`src/rtl/dca_matrix_lsu_txn_gen.sv`:
```
// Purpose: expands one matrix LSU instruction into one AXI address request plus one txn-info word per row.
// Latency: first ax_valid 2 cycles after instruction accept; each row costs 1 CALC + at least 1 ISSUE cycle.
// Backpressure: ax and txn channels stall independently; a row waits in ISSUE until both have handshaken once.
module dca_matrix_lsu_txn_gen #(
   parameter int BW_ADDR     = 32,
   parameter int BW_AXI_DATA = 32,
   parameter int MATRIX_SIZE = 4,
   parameter int BW_STRIDE   = 16,
   localparam int BW_BITADDR = $clog2(BW_AXI_DATA),
   localparam int BW_DIM     = $clog2(MATRIX_SIZE),
   localparam int BW_OFF     = BW_BITADDR - 3,
   localparam int BW_TXN     = BW_BITADDR + 10
) (
   input  logic                  clk,
   input  logic                  rstnn,
   input  logic                  clear,
   input  logic                  enable,
   input  logic                  inst_valid,
   output logic                  inst_ready,
   input  logic [BW_ADDR-1:0]    inst_addr,
   input  logic [BW_STRIDE-1:0]  inst_stride,
   input  logic [BW_DIM-1:0]     inst_nrow_m1,
   input  logic [BW_DIM-1:0]     inst_ncol_m1,
   output logic                  ax_valid,
   input  logic                  ax_ready,
   output logic [BW_ADDR-1:0]    ax_addr,
   output logic [7:0]            ax_len,
   output logic                  txn_valid,
   input  logic                  txn_ready,
   output logic [BW_TXN-1:0]     txn_info
);

   typedef enum logic [1:0] {S_IDLE, S_CALC, S_ISSUE} state_t;

   state_t                 state_q, state_d;
   logic [BW_ADDR-1:0]     row_addr_q;
   logic [BW_STRIDE-1:0]   stride_q;
   logic [BW_DIM-1:0]      nrow_q, ncol_q, row_q;
   logic [BW_ADDR-1:0]     ax_addr_q;
   logic [7:0]             ax_len_q;
   logic [BW_BITADDR-1:0]  bitaddr_q;
   logic                   is_first_q, is_last_q;
   logic                   ax_done_q, txn_done_q;

   logic [BW_OFF-1:0]      calc_off;
   logic [15:0]            calc_bytes;
   logic [7:0]             calc_len;
   logic                   ax_hs, txn_hs, row_done;

   // Per-row geometry: byte offset inside the first beat, and beats needed to cover the row
   always_comb begin
      calc_off   = row_addr_q[BW_OFF-1:0];
      calc_bytes = 16'(calc_off) + ((16'(ncol_q) + 16'd1) << 2);
      calc_len   = 8'((calc_bytes - 16'd1) >> BW_OFF);
   end

   assign ax_hs    = ax_valid & ax_ready;
   assign txn_hs   = txn_valid & txn_ready;
   assign row_done = (state_q == S_ISSUE) && enable &&
                     (ax_done_q | ax_hs) && (txn_done_q | txn_hs);

   // State register; clear beats any same-cycle transition
   always_ff @(posedge clk or negedge rstnn) begin
      if (!rstnn)
         state_q <= S_IDLE;
      else if (clear)
         state_q <= S_IDLE;
      else
         state_q <= state_d;
   end

   // Next-state logic; nothing moves while enable is low
   always_comb begin
      state_d = state_q;
      if (enable) begin
         case (state_q)
            S_IDLE:  if (inst_valid) state_d = S_CALC;
            S_CALC:  state_d = S_ISSUE;
            S_ISSUE: if (row_done) state_d = is_last_q ? S_IDLE : S_CALC;
            default: state_d = S_IDLE;
         endcase
      end
   end

   // Output decode; valids are gated by enable so no handshake completes while held
   always_comb begin
      inst_ready = 1'b0;
      ax_valid   = 1'b0;
      txn_valid  = 1'b0;
      if (enable) begin
         inst_ready = (state_q == S_IDLE);
         ax_valid   = (state_q == S_ISSUE) && !ax_done_q;
         txn_valid  = (state_q == S_ISSUE) && !txn_done_q;
      end
   end

   // Datapath: latch instruction, register per-row values in CALC, track handshakes in ISSUE
   always_ff @(posedge clk or negedge rstnn) begin
      if (!rstnn) begin
         row_addr_q <= '0;  stride_q  <= '0;  nrow_q     <= '0;  ncol_q    <= '0;
         row_q      <= '0;  ax_addr_q <= '0;  ax_len_q   <= '0;  bitaddr_q <= '0;
         is_first_q <= 1'b0; is_last_q <= 1'b0; ax_done_q <= 1'b0; txn_done_q <= 1'b0;
      end else if (clear) begin
         row_addr_q <= '0;  stride_q  <= '0;  nrow_q     <= '0;  ncol_q    <= '0;
         row_q      <= '0;  ax_addr_q <= '0;  ax_len_q   <= '0;  bitaddr_q <= '0;
         is_first_q <= 1'b0; is_last_q <= 1'b0; ax_done_q <= 1'b0; txn_done_q <= 1'b0;
      end else if (enable) begin
         case (state_q)
            S_IDLE: begin
               if (inst_valid) begin
                  row_addr_q <= inst_addr;
                  stride_q   <= inst_stride;
                  nrow_q     <= inst_nrow_m1;
                  ncol_q     <= inst_ncol_m1;
                  row_q      <= '0;
               end
            end
            S_CALC: begin
               ax_addr_q  <= {row_addr_q[BW_ADDR-1:BW_OFF], {BW_OFF{1'b0}}};
               ax_len_q   <= calc_len;
               bitaddr_q  <= {calc_off, 3'b000};
               is_first_q <= (row_q == '0);
               is_last_q  <= (row_q == nrow_q);
            end
            S_ISSUE: begin
               if (row_done) begin
                  ax_done_q  <= 1'b0;
                  txn_done_q <= 1'b0;
                  if (!is_last_q) begin
                     row_q      <= row_q + BW_DIM'(1);
                     row_addr_q <= row_addr_q + (BW_ADDR'(stride_q) << 3);
                  end
               end else begin
                  if (ax_hs)  ax_done_q  <= 1'b1;
                  if (txn_hs) txn_done_q <= 1'b1;
               end
            end
            default: ;
         endcase
      end
   end

   assign ax_addr  = ax_addr_q;
   assign ax_len   = ax_len_q;
   assign txn_info = {is_first_q, is_last_q, ax_len_q, bitaddr_q};

endmodule

```
`config.mk`:
```
export PLATFORM = ihp-sg13g2
export DESIGN_NAME = dca_matrix_lsu_txn_gen
export DESIGN_NICKNAME = d
export VERILOG_FILES = /design/src/rtl/dca_matrix_lsu_txn_gen.sv
export SDC_FILE = /design/constraint.sdc
export NUM_CORES = 1
export LEC_CHECK = 0
export ABC_AREA = 0
export ABC_CLOCK_PERIOD_IN_PS = 2300
export BUFFER_PORTS_ARGS = -buffer_cell sg13g2_buf_2
export CORE_AREA = 18 18 178 133
export CTS_CLUSTER_SIZE = 8
export DETAILED_ROUTE_END_ITERATION = 12
export DIE_AREA = 0 0 196 151
export PLACE_DENSITY = 0.81
export SLEW_MARGIN = 30
export SYNTH_ARGS = -nofsm -noshare
export SYNTH_HDL_FRONTEND = slang
export SYNTH_SLANG_ARGS = --single-unit
```
`constraint.sdc`:
```
create_clock -name clk -period 2.3 [get_ports clk]
set_input_delay 0.46 -clock clk [delete_from_list [all_inputs] [get_ports clk]]
set_output_delay 0.46 -clock clk [all_outputs]
set_load 0.01 [all_outputs]
```
* After elaboration in Yosys (flattened, before gate mapping)
Index checks and enable logic that the tools add are counted.
** Cells by class
- $add $sub $neg :: 5
- Eq/ne operators :: 6
- Multiplexer cells :: 58
- Bitwise logic cells :: 4
- Reductions and logical operators :: 23
** Operator list (count)
- $mux 32 :: 8
- $mux 16 :: 4
- $pmux 32 s2 :: 1
- $mux 2 :: 17
- $add 32x19->32 :: 1
- $mux 8 :: 3
- $mux 1 :: 20
- $mux 5 :: 3
- $reduce_and 3->1 :: 4
- $reduce_bool 2->1 :: 5
- $ne 3x3->1 const B :: 3
- $reduce_bool 3->1 :: 3
- $sub 6x1->7 const B :: 1
- $add 2x5->6 :: 1
- $pmux 2 s3 :: 1
- $logic_and 1x1->1 :: 5
- $reduce_and 5->1 :: 1
- $logic_not 2->1 :: 2
- $pmux 2 s2 :: 1
- $add 2x1->3 const B :: 1
- $add 2x1->2 const B :: 1
- $and 1x1->1 :: 2
- $eq 2x1->1 const B :: 1
- $eq 2x2->1 :: 1
- 4 further kinds :: 6
** Storage, ports and cells
- Flip-flop bits (word level) :: 105
- Input bits :: 59
- Word-level logic and storage cells :: 109

* Depth between registers and ports, before layout
Gate-level depths: netlist (run 1).
- Word-level depth :: 11
- Gate-level depth with buffers :: 11
- Gate-level depth less buffers :: 8

* Least setup slack after synthesis (run 1)
Ideal clock, no wire load.
- Path type :: input to register
- Start point :: in txn_ready
- End point :: reg row_addr_q[31]
- Data arrival time :: 1.476 ns
- Path slack :: 0.697 ns
- Stages :: 9
- Buffers on the path :: 2
- Cell sequence :: nor2_1 > nor3_1 > or3_1 > nand4_1 > nor2b_1 > buf_1 > buf_1 > a221oi_1 > nand3_1
** On the way
- Cells in the longest elaborated chain, start to end :: 5
** Ends and longest elaborated chain
- from (decl) :: line 29 : input logic txn_ready,
- $and 1x1->1 :: line 58 : assign txn_hs = txn_valid & txn_ready;
- $or 1x1->1 :: line 60 : (ax_done_q | ax_hs) && (txn_done_q | txn_hs);
- $logic_and 1x1->1 :: line 60
- $ne 3x3->1 (no source line)
- $reduce_and 5->1 (no source line)
- to (signal assigned) :: line 111 : row_addr_q <= inst_addr;
- to (signal assigned) :: line 131 : row_addr_q <= row_addr_q + (BW_ADDR'(stride_q) << 3);
- to (decl) :: line 36 : logic [BW_ADDR-1:0] row_addr_q;
Every way passes these cells.
A chain may end at the register's enable or synchronous reset.

* Worst setup path in the final report (run 1)
- Start point :: reg stride_q[1]
- End point :: reg row_addr_q[31]
** On the way
- Cells in the longest elaborated chain, start to end :: 6
** Ends and longest elaborated chain
- from (decl) :: line 37 : logic [BW_STRIDE-1:0] stride_q;
- from (signal assigned) :: line 112 : stride_q <= inst_stride;
- $add 32x19->32 :: line 131
- $mux 32 :: line 129 : if (!is_last_q) begin
- $mux 32 :: line 126 : if (row_done) begin
- $pmux 32 s2 :: line 108 : case (state_q)
- $mux 32 :: line 107 : end else if (enable) begin
- $mux 32 :: line 103 : end else if (clear) begin
Every way passes these cells. The select of a mux whose other input is x is not followed.

==> results of run 1 <==
==> logic make-up after synthesis <==
group / Yosys count
other: 1
multiplexers: 1
XOR/XNOR: 17
buffers and inverters: 168
AND/OR/NAND/NOR: 207
flip-flops: 95
AO/OA/AOI/OAI: 171
==> stage by stage <==
| stage | power (mW) | setup WS (ns) | utilization [%] | cell area (sq um) |
|---|---|---|---|---|
| after CTS | 4.29 | 0.356 | 62.8 | 11300 |
| after floorplan | 2.62 | 0.697 | - | 9900 |
| after global routing | 4.41 | 0.184 | 62.8 | 11300 |
| final | 4.28 | 0.374 | 62.8 | 11300 |
| after global placement | 2.73 | 0.409 | 58.6 | 10600 |
| after detailed placement | 2.75 | 0.363 | 58.6 | 10600 |
==> critical path: cells and delay by family, from the launching register on <==
kind             cells  cell delay, ns
flip-flops           1            0.24
AO/OA/AOI/OAI        2            0.26
AND/OR/NAND/NOR      6            1.30
==> power breakdown <==
| part | internal, mW | switching [mW] |
|---|---|---|
| Clock | 1.04 | 0.501 |
| Sequential | 2.36 | 0.0779 |
| Combinational | 0.117 | 0.180 |
==> cell usage in the layout, fill, tap and decap left out, types with 16 or more instances in the layout <==
master and count:
nand4_1 18, nor3_1 20, nand2_1 46, buf_2 106, buf_16 16, a21oi_1 28, inv_1 91, buf_1 52
nand3_1 19, a21o_1 17, o21ai_1 29, nor2_1 38, a22oi_1 82, dfrbpq_1 95
==> worst max path at each step <==
stage                               from                    endpoint
6_report         stride_q[1]$_DFFE_PN0P_  row_addr_q[31]$_DFFE_PN0P_
5_1_grt        row_addr_q[4]$_DFFE_PN0P_  row_addr_q[31]$_DFFE_PN0P_
3_5_place_dp                   txn_ready  row_addr_q[24]$_DFFE_PN0P_
3_3_place_gp                   txn_ready  row_addr_q[30]$_DFFE_PN0P_
2_1_floorplan                  txn_ready  row_addr_q[31]$_DFFE_PN0P_
4_1_cts        row_addr_q[8]$_DFFE_PN0P_  row_addr_q[18]$_DFFE_PN0P_
==> layer usage <==
| layer | global-route usage (%) | up-vias | wire length [um] |
|---|---|---|---|
| Metal3 | 15.2 | 211 | 9410 |
| Metal1 | - | 2533 | - |
| Metal2 | 25.0 | 2369 | 10900 |
| Metal5 | 0 | - | 10 |
| Metal4 | 0.409 | 2 | 1120 |
==> layout make-up <==
| cell class | instances | share of cell area (%) |
|---|---|---|
| Clock buffer | 17 | 6.60 |
| Clock inverter | 1 | 0.0480 |
| Inverter | 90 | 4.32 |
| Multi-Input combinational cell | 396 | 35.2 |
| Sequential cell | 95 | 41.0 |
| Tie cell | 15 | 0.960 |
| Timing Repair Buffer | 158 | 11.8 |
==> state kept, by name, indices dropped and copies added, names as in the netlist <==
name	cells
ax_addr	30
ax_done_q	1
ax_len	3
bitaddr_q	2
is_first_q	1
is_last_q	1
ncol_q	2
nrow_q	2
row_addr_q	32
row_q	2
state_q	2
stride_q	16
txn_done_q	1
==> impl_metrics.yaml, run 1 <==
placement:
  dp.cells: 754
  hpwl_um: 16600
  finalWeightedCongestion: 0.505
  io_buffer_count: 101
power_and_ir_drop:
  power_density_nw_per_um2: 377
  leakage_nw: 486
  max-vdd-ir-drop_mv: 5.28
setup_path:
  critPathMaxFanout: 7
  cp_common_cell: "nand4_1"
  worstPathArrival_ns: 2.10
  crit_chain: "a22oi_1 > or4_1 > a21oi_2 > nand4_1 > and4_1 > nor4_2 > nand4_1 > nand3_1"
  r2r_start: "stride_q[1]$_DFFE_PN0P_"
  cp.required_ns: 2.47
  r2r_slack_ns: 0.37
  slowest_stage: "nand4_1"
  path_class: "reg2reg"
  critPathLaunchType: "flip-flop"
  reg2reg_to: "row_addr_q[31]$_DFFE_PN0P_"
  slowest_delay_ns: 0.31
  reg2regPathDepth: 8
  endpoint_kind: "flip-flop"
yosys:
  synth_largest_area_cell: "dfrbpq_1"
  synth_cells: 660
  synth.cell_area_sq_um: 9800
  postSynthAreaPerCell_sq_um: 14.8
  yosysWarnings: 1
  synthFlopType: "dfrbpq_1"
  synth_comb_area_leader: "simple AND/OR/NAND/NOR gates"
  synth_compound_area_share_pct: 18.8
  synth_xor_area_share_pct: 2.52
  synth.top_cells.by_count: "dfrbpq_1, inv_1, a22oi_1, buf_1, nand2_1"
  synth_seq_area_share_pct: 47.5
  synth_seq_cells: 95
  yosys.area_share.simple_pct: 19.3
  yosysMostFrequentCell: "dfrbpq_1"
  synth_cell_types: 32
  synth.mux.area_fraction_pct: 0.185
  yosys.area.top_type_share_pct: 47.5
  synth.area.top_cells: "dfrbpq_1, a22oi_1, buf_1"
sta:
  worst-slew-pin-transition_ns: 0.435
  drv_fanout: 1
  slew_headroom_pct: 82.6
  rsz0062_at_grt: "false"
  min_period_ns: 1.93
  timing.setup.tns_ns: 0
  fmax_mhz: 519
  clock_skew_ns: 0.00481
  finalCritPeriodShare_pct: 83.7
  hold_violations: 0
  slew_violations: 0
  setup_viol: 0
  hold_ws_ns: 0.308
global_route:
  grt_max_degree: 17
  grt_pass1_vias: 5078
  track_usage_pct: 9.78
  grt_pass1_wl_um: 33600
  antenna_found_initial: 0
  gr-total-overflow: 0
die:
  die_w_um: 196
  start_util_pct: 54.2
  die_h_um: 151
  ios: 117
  core_sq_um: 18100
  die_area_sq_um: 29600
  tap_cells: 0
  row_count: 30
clocking:
  clock_path_buffers: 2
  path_clk_slew_ns: 0.03
  clk_latency_ns: 0.30
  htreeDepth: 4
  postCtsSetupBuffers: 0
  cts_tree: "done"
  hold_buffers: 0
  cts.sinks: 95
  cts_made_buffers: 17
  root_buffer: "buf_8"
  post_cts_resized: 0
worst_hold_path:
  hp-start: "ax_done_q$_DFFE_PN0P_"
  whs_endpoint: "ax_done_q$_DFFE_PN0P_"
  hold_depth: 2
  hold_class: "reg2reg"
layout:
  multi_input_area_sq_um: 4000
  final_cells: 772
  drive_above_1_share_pct: 16.5
  fillers: 931
  antenna_cells: 0
  area_growth_pct: 15.8
  nNetsFinal: 832
  seq_area_sq_um: 4650
drt:
  firstDrtPassIters: 5
  postRouteAntennaNets: 0
  avgViaCountPerCell: 6.63
  drcViolationCount: 0
  route.vias.total: 5115
  wl_um: 21400
  dr.first_iter.drc_count: 448
  wire_per_inst_um: 27.8
outcome:
  violations: "fanout limit"
  status: "finished, violations left"
job:
  maxCapViolations: 0
No activity file was read; power rests on OpenSTA's default activity.
==> inputs of run 2 (changes only) <==
- ABC_CLOCK_PERIOD_IN_PS: 2300 -> 1800
- clock period: 2.3 -> 1.8 ns (I/O delays scaled with it)
==> run 2 against run 1 <==
The flow still finishes with violations (fanout limit). Final area increased by 2.2%. Flip-flop and latch count is the same. Highest routed layer unchanged. Clock skew fell by 0.0015 ns. Total power up 29%. Critical path depth unchanged. Worst setup slack worse by 0.23 ns. Core utilization increased by 1.4 points. Non-clock buffer count rose by 17. Sequential share of layout area shrank 0.85 points. Register-to-register slack got worse by 0.23 ns.
==> impl_metrics.yaml, run 2 (synthesis gave the netlist of run 1 again) <==
outcome:
  status: "finished, violations left"
  violations: "fanout limit"
setup_path:
  critPathMaxFanout: 7
  cp.required_ns: 1.96
  endpoint_kind: "flip-flop"
  slowest_delay_ns: 0.26
  cp_num_buf_inv: 0
  crit_chain: "nor2_1 > nor4_2 > nand4_1 > nand2b_2 > and4_2 > or4_1 > or2_1 > a22oi_1"
  reg2regPathDepth: 8
  crit_family: "simple AND/OR/NAND/NOR gates"
  path_class: "reg2reg"
  worstPathArrival_ns: 1.82
  slowest_stage: "dfrbpq_1"
  worstSetupPathDepth: 8
  critPathLaunchType: "flip-flop"
global_route:
  antenna_found_initial: 0
  grt_pass1_vias: 5144
  gr-total-overflow: 0
  track_usage_pct: 9.94
  grt_max_degree: 17
  grt_pass1_wl_um: 33800
worst_hold_path:
  hold_class: "in2reg"
  hold_depth: 2
clocking:
  htreeDepth: 4
  cts_made_buffers: 17
  path_clk_slew_ns: 0.03
  cts.sinks: 95
  clock_path_buffers: 2
  root_buffer: "buf_8"
  clk_latency_ns: 0.30
  cts_tree: "done"
placement:
  finalWeightedCongestion: 0.522
  place_ws_ns: 0.0648
  hpwl_um: 17100
  place_area_sq_um: 10800
  dp.cells: 768
  io_buffer_count: 101
sta:
  hold_violations: 0
  min_period_ns: 1.65
  finalCritPeriodShare_pct: 91.9
  rsz0062_at_grt: "false"
  setup_viol: 0
  fin_ws_ns: 0.146
  fmax_mhz: 604
  slew_violations: 0
  drv_fanout: 1
  clock_skew_ns: 0.00333
  worst-slew-pin-transition_ns: 0.421
  hold_ws_ns: 0.233
  slew_headroom_pct: 83.2
  timing.setup.tns_ns: 0
die:
  core_sq_um: 18100
  tap_cells: 0
  start_util_pct: 54.2
  die_area_sq_um: 29600
  row_count: 30
  ios: 117
  die_w_um: 196
  die_h_um: 151
drt:
  route.vias.total: 5145
  firstDrtPassIters: 4
  drcViolationCount: 0
  postRouteAntennaNets: 0
  dr.first_iter.drc_count: 527
  wl_um: 21900
  avgViaCountPerCell: 6.52
  wire_per_inst_um: 27.8
layout:
  final_cells: 789
  final_common_cell: "buf_2"
  multi_input_area_sq_um: 4020
  drive_above_1_share_pct: 18.3
  seq_area_sq_um: 4660
  fillers: 917
  largest_reg_flops: 32
  area_growth_pct: 18.4
  finalCoreUtilization_pct: 64.2
  antenna_cells: 0
  fin_area_sq_um: 11600
  layout_common_cells: "buf_2, dfrbpq_1, inv_1, a22oi_1, buf_1"
  nNetsFinal: 849
  top_register: "row_addr_q"
job:
  maxCapViolations: 0
power_and_ir_drop:
  max-vdd-ir-drop_mv: 7.86
  fin_total_pwr_mw: 5.50
  leakage_nw: 477
  power_density_nw_per_um2: 475
## run 2: metal layers
metal / routed length, um / global-route usage (%)
Metal2: 11100 / 25.3
Metal3: 9790 / 15.6
Metal4: 1040 / 0.299
Metal5: 10 / 0
## run 2: final cells by class
class / count / area share (%)
sequential: 95 / 40.2
multi-input combinational: 396 / 34.6
timing repair buffer: 175 / 13.5
clock buffer: 17 / 6.46
inverter: 90 / 4.22
tie: 15 / 0.939
clock inverter: 1 / 0.0469
## run 2: power breakdown
part / internal (mW) / switching (mW) / total, mW
Clock: 1.33 / 0.650 / 1.98
Combinational: 0.163 / 0.241 / 0.404
Sequential: 3.02 / 0.102 / 3.12
Total: 4.51 / 0.993 / 5.50
## run 2: final timing paths
check                                          from                          to  slack [ns]
max                        stride_q[10]$_DFFE_PN0P_  row_addr_q[24]$_DFFE_PN0P_        0.15
min                                           clear      state_q[0]$_DFFE_PN0P_        0.23
max reg2reg                stride_q[10]$_DFFE_PN0P_  row_addr_q[24]$_DFFE_PN0P_        0.15
min reg2reg                   ax_done_q$_DFFE_PN0P_       ax_done_q$_DFFE_PN0P_        0.30
max in group asynchronous                     rstnn     stride_q[3]$_DFFE_PN0P_        0.93
min in group asynchronous                     rstnn     ax_addr[25]$_DFFE_PN0P_        0.45
## run 2: timing repair
item                       in CTS  in global routing
gates resized for setup         0                  6
setup endpoints to repair       0                 17
hold buffers                    0                  0
setup buffers                   0                  3
## run 2: worst reg2reg max path, stage by stage (launching register included)
cell      delay (ns)
dfrbpq_1        0.26
nor2_1          0.12
nor4_2          0.21
nand4_1         0.13
nand2b_2        0.17
and4_2          0.18
or4_1           0.24
or2_1           0.12
a22oi_1         0.09
==> inputs of run 3 (changes only) <==
- CELL_PAD_IN_SITES_DETAIL_PLACEMENT: default -> 0
- CELL_PAD_IN_SITES_GLOBAL_PLACEMENT: default -> 1
- CORE_AREA: 18 18 178 133 -> 18 18 198 147
- CTS_BUF_LIST: default -> sg13g2_buf_4
- DIE_AREA: 0 0 196 151 -> 0 0 216 165
- PLACE_DENSITY: 0.81 -> default
- PLACE_DENSITY_LB_ADDON: default -> 0.1
- RECOVER_POWER: default -> 25
==> run 3 against run 2 <==
The run still ends with fanout limit unresolved. Sequential share of layout area rose by 1.2 points. Via count is 2.2% lower. Global-route usage down 1.5 points. Worst setup slack worse by 0.019 ns. Non-clock buffer count rose by 25. Combinational power is 4% higher. Total power is 21% lower. Flip-flop and latch count unchanged. Maximum frequency fell by 1.1%. First-iteration DRC count is 60% lower. Die area rose by 20%. Final area shrank 2.9%. Critical path type unchanged. Largest power group unchanged.
==> impl_metrics.yaml, run 3 (synthesis gave the netlist of run 1 again) <==
worst_hold_path:
  hp-start: "clear"
  hold_class: "in2reg"
clocking:
  clk_latency_ns: 0.30
  cts.sinks: 95
  path_clk_slew_ns: 0.05
  htreeDepth: 4
  clock_path_buffers: 2
  cts_tree: "done"
  root_buffer: "buf_4"
  cts_made_buffers: 17
global_route:
  grt_pass1_vias: 5360
  grtUsagemetal4_pct: 0.232
  top_usage_layer: "Metal2"
  gr-total-overflow: 0
  grt_max_degree: 17
  grt_pass1_wl_um: 35000
  metal3_usage_pct: 14.3
  antenna_found_initial: 0
  use_metal2_pct: 19.8
  track_usage_pct: 8.42
layout:
  final_cells: 814
  top_register: "row_addr_q"
  fillers: 1344
  nNetsFinal: 874
  final_common_cell: "buf_2"
  largest_reg_flops: 32
  multi_input_area_sq_um: 4010
  drive_above_1_share_pct: 17.7
  seq_area_sq_um: 4660
  area_growth_pct: 14.9
  antenna_cells: 0
  layout_common_cells: "buf_2, dfrbpq_1, inv_1, a22oi_1, buf_1"
setup_path:
  cp.required_ns: 1.99
  endpoint_kind: "flip-flop"
  worstPathArrival_ns: 1.86
  setup.worst_path.start: "stride_q[1]$_DFFE_PN0P_"
  critPathMaxFanout: 6
  r2r_start: "stride_q[1]$_DFFE_PN0P_"
  critPathLaunchType: "flip-flop"
  path_class: "reg2reg"
sta:
  clock_skew_ns: 0.00817
  hold_ws_ns: 0.216
  timing.setup.tns_ns: 0
  hold_violations: 0
  slew_headroom_pct: 83.2
  setup_viol: 0
  min_period_ns: 1.67
  drv_fanout: 1
  fmax_mhz: 598
  finalCritPeriodShare_pct: 92.9
  worst-slew-pin-transition_ns: 0.422
  slew_violations: 0
  rsz0062_at_grt: "true"
drt:
  wl_um: 22300
  avgViaCountPerCell: 6.18
  dr.first_iter.drc_count: 209
  postRouteAntennaNets: 0
  firstDrtPassIters: 4
  route.vias.total: 5030
  drcViolationCount: 0
  wire_per_inst_um: 27.4
power_and_ir_drop:
  power_density_nw_per_um2: 385
  p_int_mw: 3.52
  p_switching_mw: 0.809
  p_clk_share_pct: 18.9
  max-vdd-ir-drop_mv: 13.4
  p_comb_share_pct: 9.7
  p_sw_share_pct: 18.7
  seqPwrFrac_pct: 71.4
  leakage_nw: 739
placement:
  dp.cells: 785
  finalWeightedCongestion: 0.494
  io_buffer_count: 101
  hpwl_um: 17800
die:
  die_h_um: 165
  row_count: 33
  die_area_sq_um: 35600
  start_util_pct: 43.8
  core_sq_um: 22400
  tap_cells: 0
  ios: 117
  die_w_um: 216
job:
  maxCapViolations: 0
outcome:
  violations: "fanout limit"
  status: "finished, violations left"
[run 3: cell types whose count changed in the layout (fill, tap and decap cells not counted), sizes merged]
cell | before | now
buf | 192 | 217
[run 3: what timing repair did]
| action | CTS | global route |
|---|---|---|
| gates resized for setup | 0 | 5 |
| setup endpoints to repair | 0 | 17 |
| hold buffers | 0 | 0 |
| setup buffers | 0 | 12 |
[run 3: layout make-up]
type | count | share of cell area (%)
clock inverter | 1 | 0.0484
sequential | 95 | 41.4
timing repair buffer | 200 | 15.5
tie | 15 | 0.967
multi-input combinational | 396 | 35.6
inverter | 90 | 4.35
clock buffer | 17 | 2.19
[run 3: per-layer routing]
metal / up-vias / wire length (um)
Metal1: 2625 / -
Metal5: - / 13
Metal2: 2316 / 11200
Metal4: 3 / 506
Metal3: 86 / 10600
[run 3: critical path, cell delays in order (launching register included)]
cell	delay, ns
dfrbpq_2	0.22
a22oi_1	0.10
or4_1	0.25
buf_1	0.10
buf_1	0.07
and3_1	0.09
o21ai_1	0.15
a221oi_1	0.14
or2_1	0.17
a221oi_1	0.16
or3_1	0.12
[run 3: path summary, 6_finish.rpt]
| kind | to | slack (ns) | depth (start not counted) |
|---|---|---|---|
| worst min-delay path | ax_done_q$_DFFE_PN0P_ | 0.22 | 2 |
| max in group asynchronous | ax_addr[9]$_DFFE_PN0P_ | 0.85 | 3 |
| min in group asynchronous | row_addr_q[17]$_DFFE_PN0P_ | 0.39 | 1 |
| worst max register to register | row_addr_q[15]$_DFFE_PN0P_ | 0.13 | 10 |
| worst max-delay path | row_addr_q[15]$_DFFE_PN0P_ | 0.13 | 10 |
| worst min register to register | ax_done_q$_DFFE_PN0P_ | 0.31 | 2 |
[run 3: power groups by stage]
stage               Clock (mW)  Combinational [mW]  Sequential [mW]
floorplan                    0               0.266             3.09
global placement             0               0.407             3.13
detailed placement           0               0.412             3.13
CTS                      0.844               0.414             3.09
global route             0.919               0.467             3.10
finish                   0.819               0.419             3.09
[run 3: metrics by stage]
step | setup slack (ns) | instance area, sq um | total power, mW | util [%]
floorplan | 0.215 | 9900 | 3.35 | -
global placement | 0.105 | 10900 | 3.54 | 48.7
detailed placement | 0.0812 | 10900 | 3.55 | 48.7
CTS | 0.0564 | 11200 | 4.35 | 49.8
global route | -0.0119 | 11300 | 4.49 | 50.3
finish | 0.127 | 11300 | 4.33 | 50.3
